$ cat config.mk
export PLATFORM = asap7
export DESIGN_NAME = genevr_reg_bus_arbiter
export DESIGN_NICKNAME = d
export VERILOG_FILES = /design/src/rtl/genevr_reg_arb_pkg.sv /design/src/rtl/genevr_rr_arbiter.sv /design/src/rtl/genevr_reg_bus_arbiter.sv
export SDC_FILE = /design/constraint.sdc
export NUM_CORES = 1
export LEC_CHECK = 0
export BUFFER_PORTS_ARGS = -buffer_cell BUFx2_ASAP7_75t_R
export CAP_MARGIN = 40
export CORE_MARGIN = 1
export CORE_UTILIZATION = 30
export CORNER = WC
export DETAILED_ROUTE_END_ITERATION = 12
export GPL_TIMING_DRIVEN = 0
export HOLD_SLACK_MARGIN = 6.0
export SETUP_SLACK_MARGIN = 20.0
export SLEW_MARGIN = 20
export SYNTH_ARGS = -nofsm -noshare
export SYNTH_HDL_FRONTEND = slang
export SYNTH_SLANG_ARGS = --single-unit
export TNS_END_PERCENT = 5
$ cat constraint.sdc
# times in ps, capacitances in fF
create_clock -name clk -period 300 [get_ports clk]
set_clock_uncertainty 5 [all_clocks]
set_input_delay 75 -clock clk [delete_from_list [all_inputs] [get_ports clk]]
set_output_delay 75 -clock clk [all_outputs]
set_load 1 [all_outputs]
$ cat src/rtl/genevr_reg_arb_pkg.sv
// Shared types and helpers for the genevr register bus arbiter.
package genevr_reg_arb_pkg;

  // Arbiter FSM states.
  typedef enum logic [1:0] {
    IDLE  = 2'd0,
    REQ   = 2'd1,
    DRAIN = 2'd2
  } state_t;

  // Read data returned to a master whose transaction timed out.
  localparam logic [31:0] REG_ERR_DATA = 32'hdead_beef;

  // Width of a binary index able to hold 0..n-1 (at least 1 bit).
  function automatic int idx_width(input int n);
    return (n <= 2) ? 1 : $clog2(n);
  endfunction

endpackage

$ cat src/rtl/genevr_rr_arbiter.sv
// Combinational round-robin pick: the first requester at or after rr_ptr,
// searching circularly. Produces a one-hot grant, its binary index and any_req.
module genevr_rr_arbiter #(
  parameter int NUM_MASTERS = 2,
  parameter int IDX_W       = 1
) (
  input  logic [NUM_MASTERS-1:0] req,
  input  logic [IDX_W-1:0]       rr_ptr,
  output logic [NUM_MASTERS-1:0] grant_oh,
  output logic [IDX_W-1:0]       grant_idx,
  output logic                   any_req
);

  logic found;
  int   cand;

  // Walk the circular order starting at rr_ptr and take the first requester.
  always_comb begin
    // NOTE: every variable gets a default before the search so no path leaves
    // a value held over from a previous evaluation (that would infer a latch).
    grant_oh  = '0;
    grant_idx = '0;
    any_req   = |req;
    found     = 1'b0;
    cand      = 0;
    for (int k = 0; k < NUM_MASTERS; k++) begin
      cand = int'(rr_ptr) + k;
      if (cand >= NUM_MASTERS) cand = cand - NUM_MASTERS;
      for (int i = 0; i < NUM_MASTERS; i++) begin
        if (!found && req[i] && (cand == i)) begin
          found       = 1'b1;
          grant_oh[i] = 1'b1;
          grant_idx   = IDX_W'(i);
        end
      end
    end
  end

endmodule

$ cat src/rtl/genevr_reg_bus_arbiter.sv
// Shares the single genevr register bus between NUM_MASTERS requesters.
// Round-robin grant, one outstanding transaction, and the held slave ack is
// drained before the bus is granted again.
// Optional no-ack timeout: define GENEVR_REG_ARB_TIMEOUT_EN to build the
// timeout counter; without it REQ waits indefinitely and m_err is tied low.
module genevr_reg_bus_arbiter
  import genevr_reg_arb_pkg::*;
#(
  parameter int NUM_MASTERS    = 2,
  parameter int AXI_DATA_WIDTH = 32,
  parameter int AXI_ADDR_WIDTH = 23,
  parameter int TIMEOUT_CYCLES = 256
) (
  input  logic                                  clk,
  input  logic                                  reset,
  input  logic [NUM_MASTERS-1:0]                m_req,
  input  logic [NUM_MASTERS-1:0]                m_rd_wr_L,
  input  logic [NUM_MASTERS*AXI_ADDR_WIDTH-1:0] m_addr,
  input  logic [NUM_MASTERS*AXI_DATA_WIDTH-1:0] m_wr_data,
  output logic [NUM_MASTERS-1:0]                m_ack,
  output logic [AXI_DATA_WIDTH-1:0]             m_rd_data,
  output logic                                  m_err,
  output logic                                  reg_req_out,
  output logic                                  reg_rd_wr_L_out,
  output logic [AXI_ADDR_WIDTH-1:0]             reg_addr_out,
  output logic [AXI_DATA_WIDTH-1:0]             reg_wr_data_out,
  input  logic                                  reg_ack_in,
  input  logic [AXI_DATA_WIDTH-1:0]             reg_rd_data_in
);

  localparam int AW    = AXI_ADDR_WIDTH;
  localparam int DW    = AXI_DATA_WIDTH;
  localparam int IDX_W = idx_width(NUM_MASTERS);

  // Reject configurations the arbiter cannot serve at elaboration time.
  if (NUM_MASTERS < 2 || TIMEOUT_CYCLES < 2) begin : g_param_check
    $error("genevr_reg_bus_arbiter: NUM_MASTERS and TIMEOUT_CYCLES must be >= 2");
  end

  state_t                 state;
  logic [IDX_W-1:0]       rr_ptr;
  logic [IDX_W-1:0]       grant_q;
  logic [IDX_W-1:0]       next_ptr;
  logic [NUM_MASTERS-1:0] pick_oh;
  logic [IDX_W-1:0]       pick_idx;
  logic                   pick_any;
  logic [NUM_MASTERS-1:0] ack_vec;
  logic                   sel_rw;
  logic [AW-1:0]          sel_addr;
  logic [DW-1:0]          sel_wd;

`ifdef GENEVR_REG_ARB_TIMEOUT_EN
  localparam int CNT_W = idx_width(TIMEOUT_CYCLES);
  logic [CNT_W-1:0] to_cnt;
`else
  assign m_err = 1'b0;
`endif

  genevr_rr_arbiter #(
    .NUM_MASTERS (NUM_MASTERS),
    .IDX_W       (IDX_W)
  ) u_rr_arbiter (
    .req       (m_req),
    .rr_ptr    (rr_ptr),
    .grant_oh  (pick_oh),
    .grant_idx (pick_idx),
    .any_req   (pick_any)
  );

  // Select the picked master's request fields (one-hot OR mux).
  always_comb begin
    sel_rw   = 1'b0;
    sel_addr = '0;
    sel_wd   = '0;
    for (int i = 0; i < NUM_MASTERS; i++) begin
      if (pick_oh[i]) begin
        sel_rw   = m_rd_wr_L[i];
        sel_addr = m_addr[i*AW +: AW];
        sel_wd   = m_wr_data[i*DW +: DW];
      end
    end
  end

  // Completion pulse pattern for the granted master and the post-grant pointer.
  always_comb begin
    ack_vec = '0;
    for (int i = 0; i < NUM_MASTERS; i++) begin
      ack_vec[i] = (grant_q == IDX_W'(i));
    end
    next_ptr = (grant_q == IDX_W'(NUM_MASTERS - 1)) ? '0 : grant_q + 1'b1;
  end

  // Arbiter FSM: grant in IDLE, hold the bus in REQ, wait out the ack in DRAIN.
  always_ff @(posedge clk) begin
    if (reset) begin
      state           <= IDLE;
      rr_ptr          <= '0;
      grant_q         <= '0;
      m_ack           <= '0;
      m_rd_data       <= '0;
      reg_req_out     <= 1'b0;
      reg_rd_wr_L_out <= 1'b0;
      reg_addr_out    <= '0;
      reg_wr_data_out <= '0;
`ifdef GENEVR_REG_ARB_TIMEOUT_EN
      m_err           <= 1'b0;
      to_cnt          <= '0;
`endif
    end else begin
      // NOTE: non-blocking assignments throughout so every register updates
      // from the values present before the edge, independent of statement order.
      m_ack <= '0;
`ifdef GENEVR_REG_ARB_TIMEOUT_EN
      m_err <= 1'b0;
`endif
      unique case (state)
        IDLE: begin
          if (pick_any) begin
            grant_q         <= pick_idx;
            reg_rd_wr_L_out <= sel_rw;
            reg_addr_out    <= sel_addr;
            reg_wr_data_out <= sel_wd;
            reg_req_out     <= 1'b1;
            state           <= REQ;
`ifdef GENEVR_REG_ARB_TIMEOUT_EN
            to_cnt          <= '0;
`endif
          end
        end
        REQ: begin
          if (reg_ack_in) begin
            m_rd_data   <= reg_rd_data_in;
            m_ack       <= ack_vec;
            reg_req_out <= 1'b0;
            rr_ptr      <= next_ptr;
            state       <= DRAIN;
          end
`ifdef GENEVR_REG_ARB_TIMEOUT_EN
          else if (to_cnt == CNT_W'(TIMEOUT_CYCLES - 1)) begin
            m_rd_data   <= DW'(REG_ERR_DATA);
            m_err       <= 1'b1;
            m_ack       <= ack_vec;
            reg_req_out <= 1'b0;
            rr_ptr      <= next_ptr;
            state       <= DRAIN;
          end else begin
            to_cnt <= to_cnt + 1'b1;
          end
`endif
        end
        DRAIN: begin
          if (!reg_ack_in) state <= IDLE;
        end
        default: state <= IDLE;
      endcase
    end
  end

endmodule

==> results of run 1 <==
[worst max-delay path by stage]
| stage | from | to | cells after the start |
|---|---|---|---|
| finish | state[0]$_SDFFE_PP0P_ | reg_addr_out[1]$_SDFFE_PP0P_ | 6 |
| global route | state[0]$_SDFFE_PP0P_ | reg_wr_data_out[28]$_SDFFE_PP0P_ | 6 |
| detailed placement | state[1]$_SDFFE_PP0P_ | reg_addr_out[11]$_SDFFE_PP0P_ | 6 |
| floorplan | state[0]$_SDFFE_PP0P_ | reg_wr_data_out[10]$_SDFFE_PP0P_ | 6 |
| CTS | state[0]$_SDFFE_PP0P_ | reg_addr_out[1]$_SDFFE_PP0P_ | 6 |
| global placement | state[1]$_SDFFE_PP0P_ | reg_wr_data_out[30]$_SDFFE_PP0P_ | 6 |
[what timing repair did]
action                     CTS  global route
hold buffers                33             0
pin swaps                    5             4
hold endpoints to repair    33             0
cloned                       8             0
setup buffers                6             0
gates resized for setup    116             5
setup endpoints to repair  182           185
[per-stage QoR]
step	setup slack (ps)	util	cell area [µm²]	power [mW]	cells
finish	-38.9	0.428	103	0.847	994
global route	-49.1	0.428	103	0.877	994
CTS	-38.7	0.428	103	0.854	994
detailed placement	-61.0	0.393	94.7	0.611	931
global placement	-61.1	0.393	94.7	0.611	931
floorplan	-38.9	-	73.9	0.533	578
[synth_stat cells, types with 2 or more instances]
library cell / count
AND3x1: 2
BUFx5: 2
BUFx2: 38
BUFx12f: 10
OAI21x1: 56
AO22x1: 33
OA21x2: 114
DFFHQNx1: 95
INVx1: 97
AND2x2: 2
OA211x2: 57
BUFx4f: 2
AND4x2: 2
NAND2x1: 57
[power by group through the flow]
| stage | combinational, mW | clock, mW | sequential [mW] |
|---|---|---|---|
| 3_3_place_gp | 0.255 | 0 | 0.356 |
| 5_1_grt | 0.300 | 0.232 | 0.344 |
| 3_5_place_dp | 0.255 | 0 | 0.356 |
| 4_1_cts | 0.288 | 0.223 | 0.343 |
| 6_report | 0.286 | 0.218 | 0.343 |
| 2_1_floorplan | 0.178 | 0 | 0.355 |
[worst max-delay path, stage by stage, from the launching register on]
cell      delay (ps)
DFFHQNx1          96
OA211x2           70
BUFx6f            36
BUFx12f           33
BUFx6f            33
OAI21x1           13
OA21x2            32
[cells by family after synthesis]
group,synth area share
other,0.000592
buffers and inverters,0.145
AOI/OAI and AO/OA,0.399
and+or+nand+nor,0.0785
xor gates and xnor gates,0.00217
DFF,0.375
[state kept, by name, indices dropped and copies added (netlist names)]
register / cells
grant_q: 1
m_ack: 2
m_rd_data: 32
reg_addr_out: 23
reg_rd_wr_L_out: 1
reg_req_out: 1
reg_wr_data_out: 32
rr_ptr: 1
state: 2
[metal layers]
metal	vias up	track usage	part of all wire
M1	2535	-	-
M2	3218	0.180	0.40
M3	413	0.146	0.43
M4	155	0.0294	0.091
M5	0	0.0451	0.081
M6	0	0	0
M7	-	0	0
[layout make-up]
class / count / area (µm²)
fill: 1289 / 138
multi-input combinational: 328 / 35.5
sequential: 95 / 27.7
timing repair buffer: 286 / 22.9
buffer: 56 / 6.66
inverter: 98 / 4.33
tap: 114 / 3.32
clock buffer: 12 / 1.87
clock inverter: 4 / 0.889
tie: 1 / 0.0437
==> flow_summary_export.csv, run 1 <==
group,metric,value,unit
yosys,synth_area_leader_cell,"DFFHQNx1",
placed_design,dp_hpwl,1590,µm
critical_path,r2r-start,"state[0]$_SDFFE_PP0P_",
yosys,synthFlopType,"DFFHQNx1",
yosys,synth_seq_area_share,0.375,
yosys,syn_inst,578,
worst_hold_path,hp-start,"reg_rd_data_in[5]",
yosys,avgSynthCellArea,0.128,µm²
placed_design,port_buffers,239,
critical_path,crit_path_max_fanout,6,
yosys,async_reset_ff_frac,0,
critical_path,worstPathArrival,413,ps
routing,drt_wl_total,2110,µm
floorplan,die_x,17.7,µm
routing,drc,0,
critical_path,r2r_setup_slack,-39,ps
timing,drv_slew,0,
power_and_ir_drop,combPwrFrac,0.337,
timing,finalSetupTns,-3706,ps
power_and_ir_drop,pwr-share-seq,0.405,
flow_run,cap_violations,0,
routing,wl_m2,849,µm
timing,slew_headroom,0.718,
timing,period_minus_slack,339,ps
status,status,"complete, but fails checks",
worst_hold_path,holdPathEnd,"m_rd_data[5]$_SDFFE_PP0P_",
floorplan,dieArea,313,µm²
critical_path,r2r_end,"reg_addr_out[1]$_SDFFE_PP0P_",
critical_path,endpoint_kind,"flop",
power_and_ir_drop,swShare,0.286,
grt,grt_overflow,0,
routing,drt_first_pass_iters,4,
timing,finalSetupViolCount,180,
final_layout,final_layout_size_suffix_gt1_frac,0.614,
final_layout,final_cell_mix,"218 x BUFx2, 114 x OA21x2, 99 x BUFx3, 95 x INVx1, 95 x DFFHQNx1",
routing,wl_per_cell,2.12,µm
floorplan,core-area,241,µm²
timing,max_slew.worst_pin.slew,90.1,ps
floorplan,initial_core_util,0.307,
timing,report.final.hold_viol_count,0,
yosys,synth_seq_cells,95,
clock_tree,clk_pin_slew_worst_paths,50,ps
final_layout,nets,1024,
critical_path,ff2ff_path_depth,6,
yosys,synth_nets,727,
yosys,synthTopCellsByArea,"DFFHQNx1 37%, OA21x2 16%, OA211x2 9.0%",
worst_hold_path,hp-class,"primary input to flop",
final_layout,final_common_cell,"BUFx2",
timing,rsz0062_at_grt,"yes",
worst_hold_path,worstHoldPathCells,3,
power_and_ir_drop,powerDensity,8200,nW/µm²
final_layout,n_antenna_cell,0,
power_and_ir_drop,clock_power_share,0.258,
clock_tree,cts_buffers,9,
power_and_ir_drop,ir_worst_vdd,2.34,mV
clock_tree,cts_max_level,3,
critical_path,critPathRequiredTime,374,ps
grt,grt_use_total,0.0811,
clock_tree,clk_latency,98,ps
timing,finalWorstSetupSlack,-38.9,ps
routing,drt_iter0_drc,83,
yosys,synth_top_area_frac,0.375,
floorplan,ios,241,
power_and_ir_drop,switchingPower,0.242,mW
critical_path,startpoint_type,"flop",
routing,via_count,6321,
timing,finalCritPeriodShare,1.13,
timing,clock.fmax,2950,MHz
power_and_ir_drop,internal_power,0.603,mW
floorplan,die_h,17.7,µm
clock_tree,root_buffer,"BUFx4",
routing,ant_nets,0,
yosys,yosysWarningCount,1,
power_and_ir_drop,leakage,1330,nW
routing,wl_m4,193,µm
critical_path,worstSetupPathType,"flop to flop",
routing,vias_per_cell,6.36,
yosys,syn_area,73.9,µm²
grt,grt_max_degree,18,
clock_tree,cts_tree,"done",
yosys,ys_types,25,
clock_tree,cts.sinks,95,
routing,wl_m3,898,µm
floorplan,rows,57,
timing,hold_ws,21.1,ps
clock_tree,clockBufferDepth,2,
status,violations,"setup timing",
grt,grt_pass1_wl,3220,µm
grt,grt_pass1_vias,6220,
final_layout,syn2layout_area_growth,39.6,%
placed_design,globalplace.congestion,0.528,
No activity file was read; power rests on OpenSTA's default activity.
==> run 2, diff against run 1 <==
--- a/config.mk
+++ b/config.mk
@@ -10,3 +10,3 @@
 export CORE_MARGIN = 1
-export CORE_UTILIZATION = 30
+export CORE_UTILIZATION = 35
 export CORNER = WC
==> constraint.sdc (replaced) <==
# times in ps, capacitances in fF
create_clock -name clk -period 300 [get_ports clk]
set_clock_uncertainty 5 [all_clocks]
set_input_delay 15 -clock clk [delete_from_list [all_inputs] [get_ports clk]]
set_output_delay 15 -clock clk [all_outputs]
set_load 1 [all_outputs]
==> run 2 against run 1 <==
Against the previous run:
- the run still ends with setup timing unresolved
- sequential cell count is the same
- via count rose by 20%
- hold slack worse by 8.7 ps
- cell count grew 24%
- combinational power grew 15%
- wire length up 12%
- non-clock buffer count increased by 242
- worst setup slack improved by 0.23 ps
- clock power rose by 12%
- critical endpoint is now reg_wr_data_out[11]$_SDFFE_PP0P_
- largest power group unchanged
==> flow_summary_export.csv, run 2 (synthesized netlist as in run 1, its figures left out) <==
group,metric,value,unit
grt,grt_max_degree,18,
power_and_ir_drop,powerDensity,7600,nW/µm²
clock_tree,root_buffer,"BUFx4",
floorplan,die_h,16.5,µm
placed_design,dp_hpwl,1590,µm
routing,ant_nets,0,
critical_path,crit_path_max_fanout,6,
final_layout,final_cell_mix,"548 x BUFx2, 114 x OA21x2, 95 x INVx1, 95 x DFFHQNx1",
final_layout,final_common_cell,"BUFx2",
critical_path,endpoint_kind,"flop",
final_layout,n_antenna_cell,0,
floorplan,initial_core_util,0.357,
power_and_ir_drop,leakage,1530,nW
timing,clock.fmax,2950,MHz
routing,drt_wl_total,2360,µm
critical_path,startpoint_type,"flop",
grt,grt_pass1_wl,3410,µm
grt,grt_pass1_vias,7155,
floorplan,dieArea,273,µm²
clock_tree,cts_max_level,3,
final_layout,reg_top3,"m_rd_data (32), reg_wr_data_out (32), reg_addr_out (23)",
clock_tree,clk_latency,97,ps
routing,wl_per_cell,1.92,µm
grt,grt_use_total,0.0957,
timing,period_minus_slack,339,ps
critical_path,critPathRequiredTime,375,ps
routing,via_count,7563,
timing,drv_slew,0,
final_layout,final_layout_size_suffix_gt1_frac,0.704,
timing,finalWorstSetupSlack,-38.7,ps
routing,drt_iter0_drc,129,
clock_tree,cts_buffers,9,
timing,finalSetupTns,-2676,ps
clock_tree,cts.sinks,95,
clock_tree,cts_tree,"done",
worst_hold_path,hp-class,"primary input to flop",
routing,drc,0,
timing,report.final.hold_viol_count,0,
critical_path,worstSetupPathType,"flop to flop",
status,status,"complete, but fails checks",
clock_tree,clockBufferDepth,2,
timing,rsz0062_at_grt,"yes",
floorplan,die_x,16.5,µm
clock_tree,clk_pin_slew_worst_paths,49,ps
floorplan,ios,241,
placed_design,port_buffers,239,
routing,drt_first_pass_iters,4,
critical_path,crit_chain,"OA211x2, BUFx6f, BUFx12f, BUFx12f, OAI21x1, OA21x2",
timing,max_slew.worst_pin.slew,90.2,ps
final_layout,syn2layout_area_growth,63.4,%
status,violations,"setup timing",
timing,hold_ws,12.3,ps
timing,slew_headroom,0.718,
grt,grt_overflow,0,
critical_path,cpMostUsedCell,"BUFx12f",
flow_run,cap_violations,0,
routing,vias_per_cell,6.16,
placed_design,globalplace.congestion,0.556,
final_layout,nets,1266,
timing,finalCritPeriodShare,1.13,
floorplan,core-area,207,µm²
critical_path,worstPathArrival,414,ps
critical_path,slowest_stage,"DFFHQNx1",
critical_path,max_stage_delay,95,ps
final_layout,fin_util,0.583,
power_and_ir_drop,ir_worst_vdd,3.69,mV
timing,finalSetupViolCount,89,
floorplan,rows,53,
-- run 2: final cells by class --
cell class	instances	area, µm²
clock buffer	13	2.30
sequential	95	27.7
tap	106	3.09
multi-input combinational	328	35.6
inverter	98	4.33
timing repair buffer	528	39.8
clock inverter	3	0.816
buffer	56	7.07
tie	1	0.0437
fill	1072	86.3
-- run 2: final timing paths --
kind,slack (ps),depth (start not counted),to,start
max,-39,6,reg_wr_data_out[11]$_SDFFE_PP0P_,state[0]$_SDFFE_PP0P_
min,12,4,reg_addr_out[14]$_SDFFE_PP0P_,m_addr[14]
max reg2reg,-39,6,reg_wr_data_out[11]$_SDFFE_PP0P_,state[0]$_SDFFE_PP0P_
min reg2reg,90,2,reg_req_out$_SDFFE_PP0P_,reg_req_out$_SDFFE_PP0P_
-- run 2: routing by layer --
| metal | track usage | routed length [µm] | vias up |
|---|---|---|---|
| M1 | - | - | 3019 |
| M2 | 0.206 | 892 | 3906 |
| M3 | 0.191 | 1130 | 474 |
| M4 | 0.0281 | 178 | 162 |
| M5 | 0.0424 | 150 | 2 |
| M6 | 0 | 0 | 0 |
| M7 | 0 | 0 | - |
-- run 2: power breakdown --
part	internal, mW	leakage, nW	total (mW)	switching, mW
registers	0.334	260	0.343	0.00795
clock network	0.131	52.3	0.245	0.114
logic	0.193	1220	0.330	0.136
-- run 2: repair_timing --
action                                  in CTS  in global routing
hold endpoints to repair                    90                 81
cloned                                       1                  7
endpoints found under the setup margin      94                 94
gates resized for setup                     11                 43
pin swaps                                    5                 14
hold buffers                               190                 84
setup buffers                                5                  2
-- run 2: critical path, delay by kind of cell (launching register included) --
kind	cells	cell delay, ps
flip-flops	1	95
buffers and inverters	3	104
AO/OA/AOI/OAI	3	113
-- run 2: metrics by stage --
step                      instances  area (µm²)  worst slack [ps]  total power, mW
after floorplan                 578        73.9             -38.9            0.533
after global placement          923        94.4             -58.6            0.609
after detailed placement        923        94.4             -62.7            0.611
after CTS                      1135         112             -40.1            0.884
after global routing           1228         121             -47.8            0.947
final                          1228         121             -38.7            0.918
==> run 3, diff against run 2 <==
SYNTH_HIERARCHICAL = 1   (was not set)
SYNTH_MINIMUM_KEEP_SIZE = 0   (was not set)
TNS_END_PERCENT = 20   (was 5)
==> run 3 against run 2 <==
Against the previous run:
- the flow still finishes with violations (setup timing)
- maximum frequency shrank 12%
- cell count shrank 10%
- sequential power grew 3%
- global-route usage shrank 0.91 points
- via count shrank 14%
- count of clock-buffer cells in the layout shrank 3
- first-iteration DRC count shrank 43%
- power shrank 4.8%
- worst setup slack lost 48 ps
- sequential share of layout area grew 1.9 points
==> flow_summary_export.csv, run 3 <==
group,metric,value,unit
timing,clock.fmax,2590,MHz
critical_path,r2r_setup_slack,-86,ps
critical_path,crit_path_max_fanout,10,
critical_path,worstPathArrival,480,ps
critical_path,r2r-start,"rr_ptr$_SDFFE_PP0P_",
timing,rsz0062_at_grt,"yes",
routing,wl_per_cell,1.85,µm
final_layout,final_cell_mix,"391 x BUFx2, 94 x INVx1, 94 x DFFHQNx1, 73 x BUFx6f, 69 x OA211x2",
yosys,synth_compound_area_frac,0.286,
clock_tree,clockBufferDepth,2,
grt,grt_overflow,0,
critical_path,cp_num_cells,9,
floorplan,dieArea,282,µm²
critical_path,r2r_end,"reg_wr_data_out[23]$_SDFFE_PP0P_",
final_layout,nets,1138,
yosys,synth_top_area_frac,0.362,
placed_design,port_buffers,239,
final_layout,reg_top3,"m_rd_data (32), reg_wr_data_out (32), reg_addr_out (23)",
yosys,yosysWarningCount,33,
yosys,synth_most_common_cell,"INVx1",
timing,finalWorstSetupSlack,-86.2,ps
critical_path,ff2ff_path_depth,9,
timing,period_minus_slack,386,ps
routing,drt_wl_total,2040,µm
yosys,synth_common_cells,"96 x INVx1, 95 x DFFHQNx1, 69 x OA211x2",
final_layout,final_common_cell,"BUFx2",
floorplan,rows,54,
clock_tree,clk_latency,98,ps
critical_path,cp-startpoint,"rr_ptr$_SDFFE_PP0P_",
routing,drt_first_pass_iters,4,
yosys,synth_seq_area_share,0.362,
placed_design,globalplace.congestion,0.539,
yosys,synthAdderAreaFrac,0,
timing,max_slew.worst_pin.slew,63.5,ps
power_and_ir_drop,ir_worst_vdd,2.48,mV
timing,hold_ws,11.3,ps
power_and_ir_drop,leakage,1580,nW
grt,grt_max_degree,19,
floorplan,die_x,16.8,µm
clock_tree,root_buffer,"BUFx4",
timing,slew_headroom,0.802,
final_layout,syn2layout_area_growth,45.6,%
yosys,synthTopCellsByArea,"DFFHQNx1 36%, BUFx6f 12%, OA211x2 11%",
timing,finalCritPeriodShare,1.29,
critical_path,crit_path_end,"reg_wr_data_out[23]$_SDFFE_PP0P_",
final_layout,n_antenna_cell,0,
power_and_ir_drop,powerDensity,7840,nW/µm²
yosys,synth_comb_area_leader,"compound AO/OA/AOI/OAI gates",
routing,drc,0,
routing,vias_per_cell,5.90,
timing,finalSetupViolCount,91,
floorplan,initial_core_util,0.356,
routing,ant_nets,0,
critical_path,crit_chain,"INVx2, OA21x2, BUFx6f, BUFx12f, BUFx12f, AO21x1, OA21x2, OA211x2, BUFx6f",
timing,report.final.hold_viol_count,0,
grt,grt_use_total,0.0866,
yosys,syn_area,76.6,µm²
timing,drv_slew,0,
yosys,ys_types,25,
clock_tree,cts_max_level,3,
critical_path,critPathBufInv,5,
status,status,"complete, but fails checks",
grt,grt_pass1_wl,3100,µm
worst_hold_path,hp-class,"primary input to flop",
yosys,synthSimpleGateAreaFrac,0.0923,
floorplan,core-area,215,µm²
yosys,avgSynthCellArea,0.123,µm²
clock_tree,cts_buffers,9,
final_layout,multi_input_comb_area,29.1,µm²
floorplan,ios,241,
critical_path,max_stage_delay,89,ps
critical_path,worstSetupPathType,"flop to flop",
routing,via_count,6505,
clock_tree,cts.sinks,95,
critical_path,endpoint_kind,"flop",
clock_tree,cts_tree,"done",
critical_path,cp_top_family,"compound AO/OA/AOI/OAI gates",
critical_path,slowest_stage,"DFFHQNx1",
critical_path,startpoint_type,"flop",
yosys,syn_inst,621,
yosys,async_reset_ff_frac,0,
critical_path,critPathRequiredTime,394,ps
yosys,synth_nets,770,
final_layout,fin_util,0.519,
yosys,synth_area_leader_cell,"DFFHQNx1",
yosys,synth-xor-area-share,0.00209,
grt,grt_pass1_vias,6316,
flow_run,cap_violations,0,
yosys,synthFlopType,"DFFHQNx1",
placed_design,dp_hpwl,1490,µm
yosys,synth_seq_cells,95,
status,violations,"setup timing",
routing,drt_iter0_drc,74,
clock_tree,clk_pin_slew_worst_paths,51,ps
final_layout,final_layout_size_suffix_gt1_frac,0.659,
floorplan,die_h,16.8,µm
final_layout,num-fill-cells,1137,
final_layout,seq_area,27.7,µm²
==> run 3: logic make-up after synthesis <==
kind of cell	count (synthesis)
buffers and inverters	240
other	1
flip-flops	95
AND/OR/NAND/NOR	76
XOR/XNOR	1
AO/OA/AOI/OAI	208
==> run 3: where the power goes <==
part	total (mW)	leakage, nW	switching (mW)	internal [mW]
clock	0.198	36.6	0.117	0.0813
sequential	0.353	262	0.0172	0.335
combinational	0.323	1280	0.116	0.206
total	0.874	1580	0.250	0.623
==> run 3: how the worst min path moves through the flow <==
stage                           start                         to  depth (start not counted)
floorplan                       reset   reg_req_out$_SDFFE_PP0P_                          1
global placement                reset   reg_req_out$_SDFFE_PP0P_                          2
detailed placement              reset   reg_req_out$_SDFFE_PP0P_                          2
CTS                 reg_rd_data_in[2]  m_rd_data[2]$_SDFFE_PP0P_                          5
global route        reg_rd_data_in[5]  m_rd_data[5]$_SDFFE_PP0P_                          5
finish              reg_rd_data_in[5]  m_rd_data[5]$_SDFFE_PP0P_                          5
==> run 3: tightest hold or removal path: stages <==
cell,delay [ps]
BUFx2,23
BUFx2,27
BUFx2,26
AO32x1,27
BUFx2,27
==> run 3: per-layer routing <==
metal	up-vias	global-route usage	wire, µm
M1	2709	-	-
M2	3257	0.190	802
M3	402	0.161	897
M4	137	0.0394	217
M5	0	0.0372	122
M6	0	0	0
M7	-	0	0
==> run 3: layout make-up <==
type / instances / area share
multi-input combinational: 285 / 0.261
sequential: 95 / 0.249
timing repair buffer: 358 / 0.239
buffer: 140 / 0.159
inverter: 99 / 0.0396
tap: 108 / 0.0283
clock buffer: 10 / 0.0122
clock inverter: 6 / 0.0118
tie: 1 / 0.000392
==> run 3: metrics by stage <==
step / instance area, µm² / TNS (ps) / total power, mW / worst slack, ps / instances
after floorplan: 78.0 / -4614 / 0.580 / -63.3 / 621
after CTS: 108 / -5772 / 0.871 / -83.7 / 1059
final: 111 / -5735 / 0.874 / -86.2 / 1102
after detailed placement: 98.6 / -6725 / 0.657 / -84.4 / 968
after global routing: 111 / -6837 / 0.905 / -100 / 1102
after global placement: 98.6 / -6819 / 0.658 / -86.4 / 968
==> run 3: timing repair <==
| action | 4_1_cts | 5_1_grt |
|---|---|---|
| endpoints found under the hold margin | 36 | 42 |
| endpoints found under the setup margin | 95 | 99 |
| setup buffers | 7 | 1 |
| hold buffers | 67 | 42 |
| gates resized for setup | 21 | 15 |
| cloned | 2 | 0 |
| pin swaps | 8 | 3 |
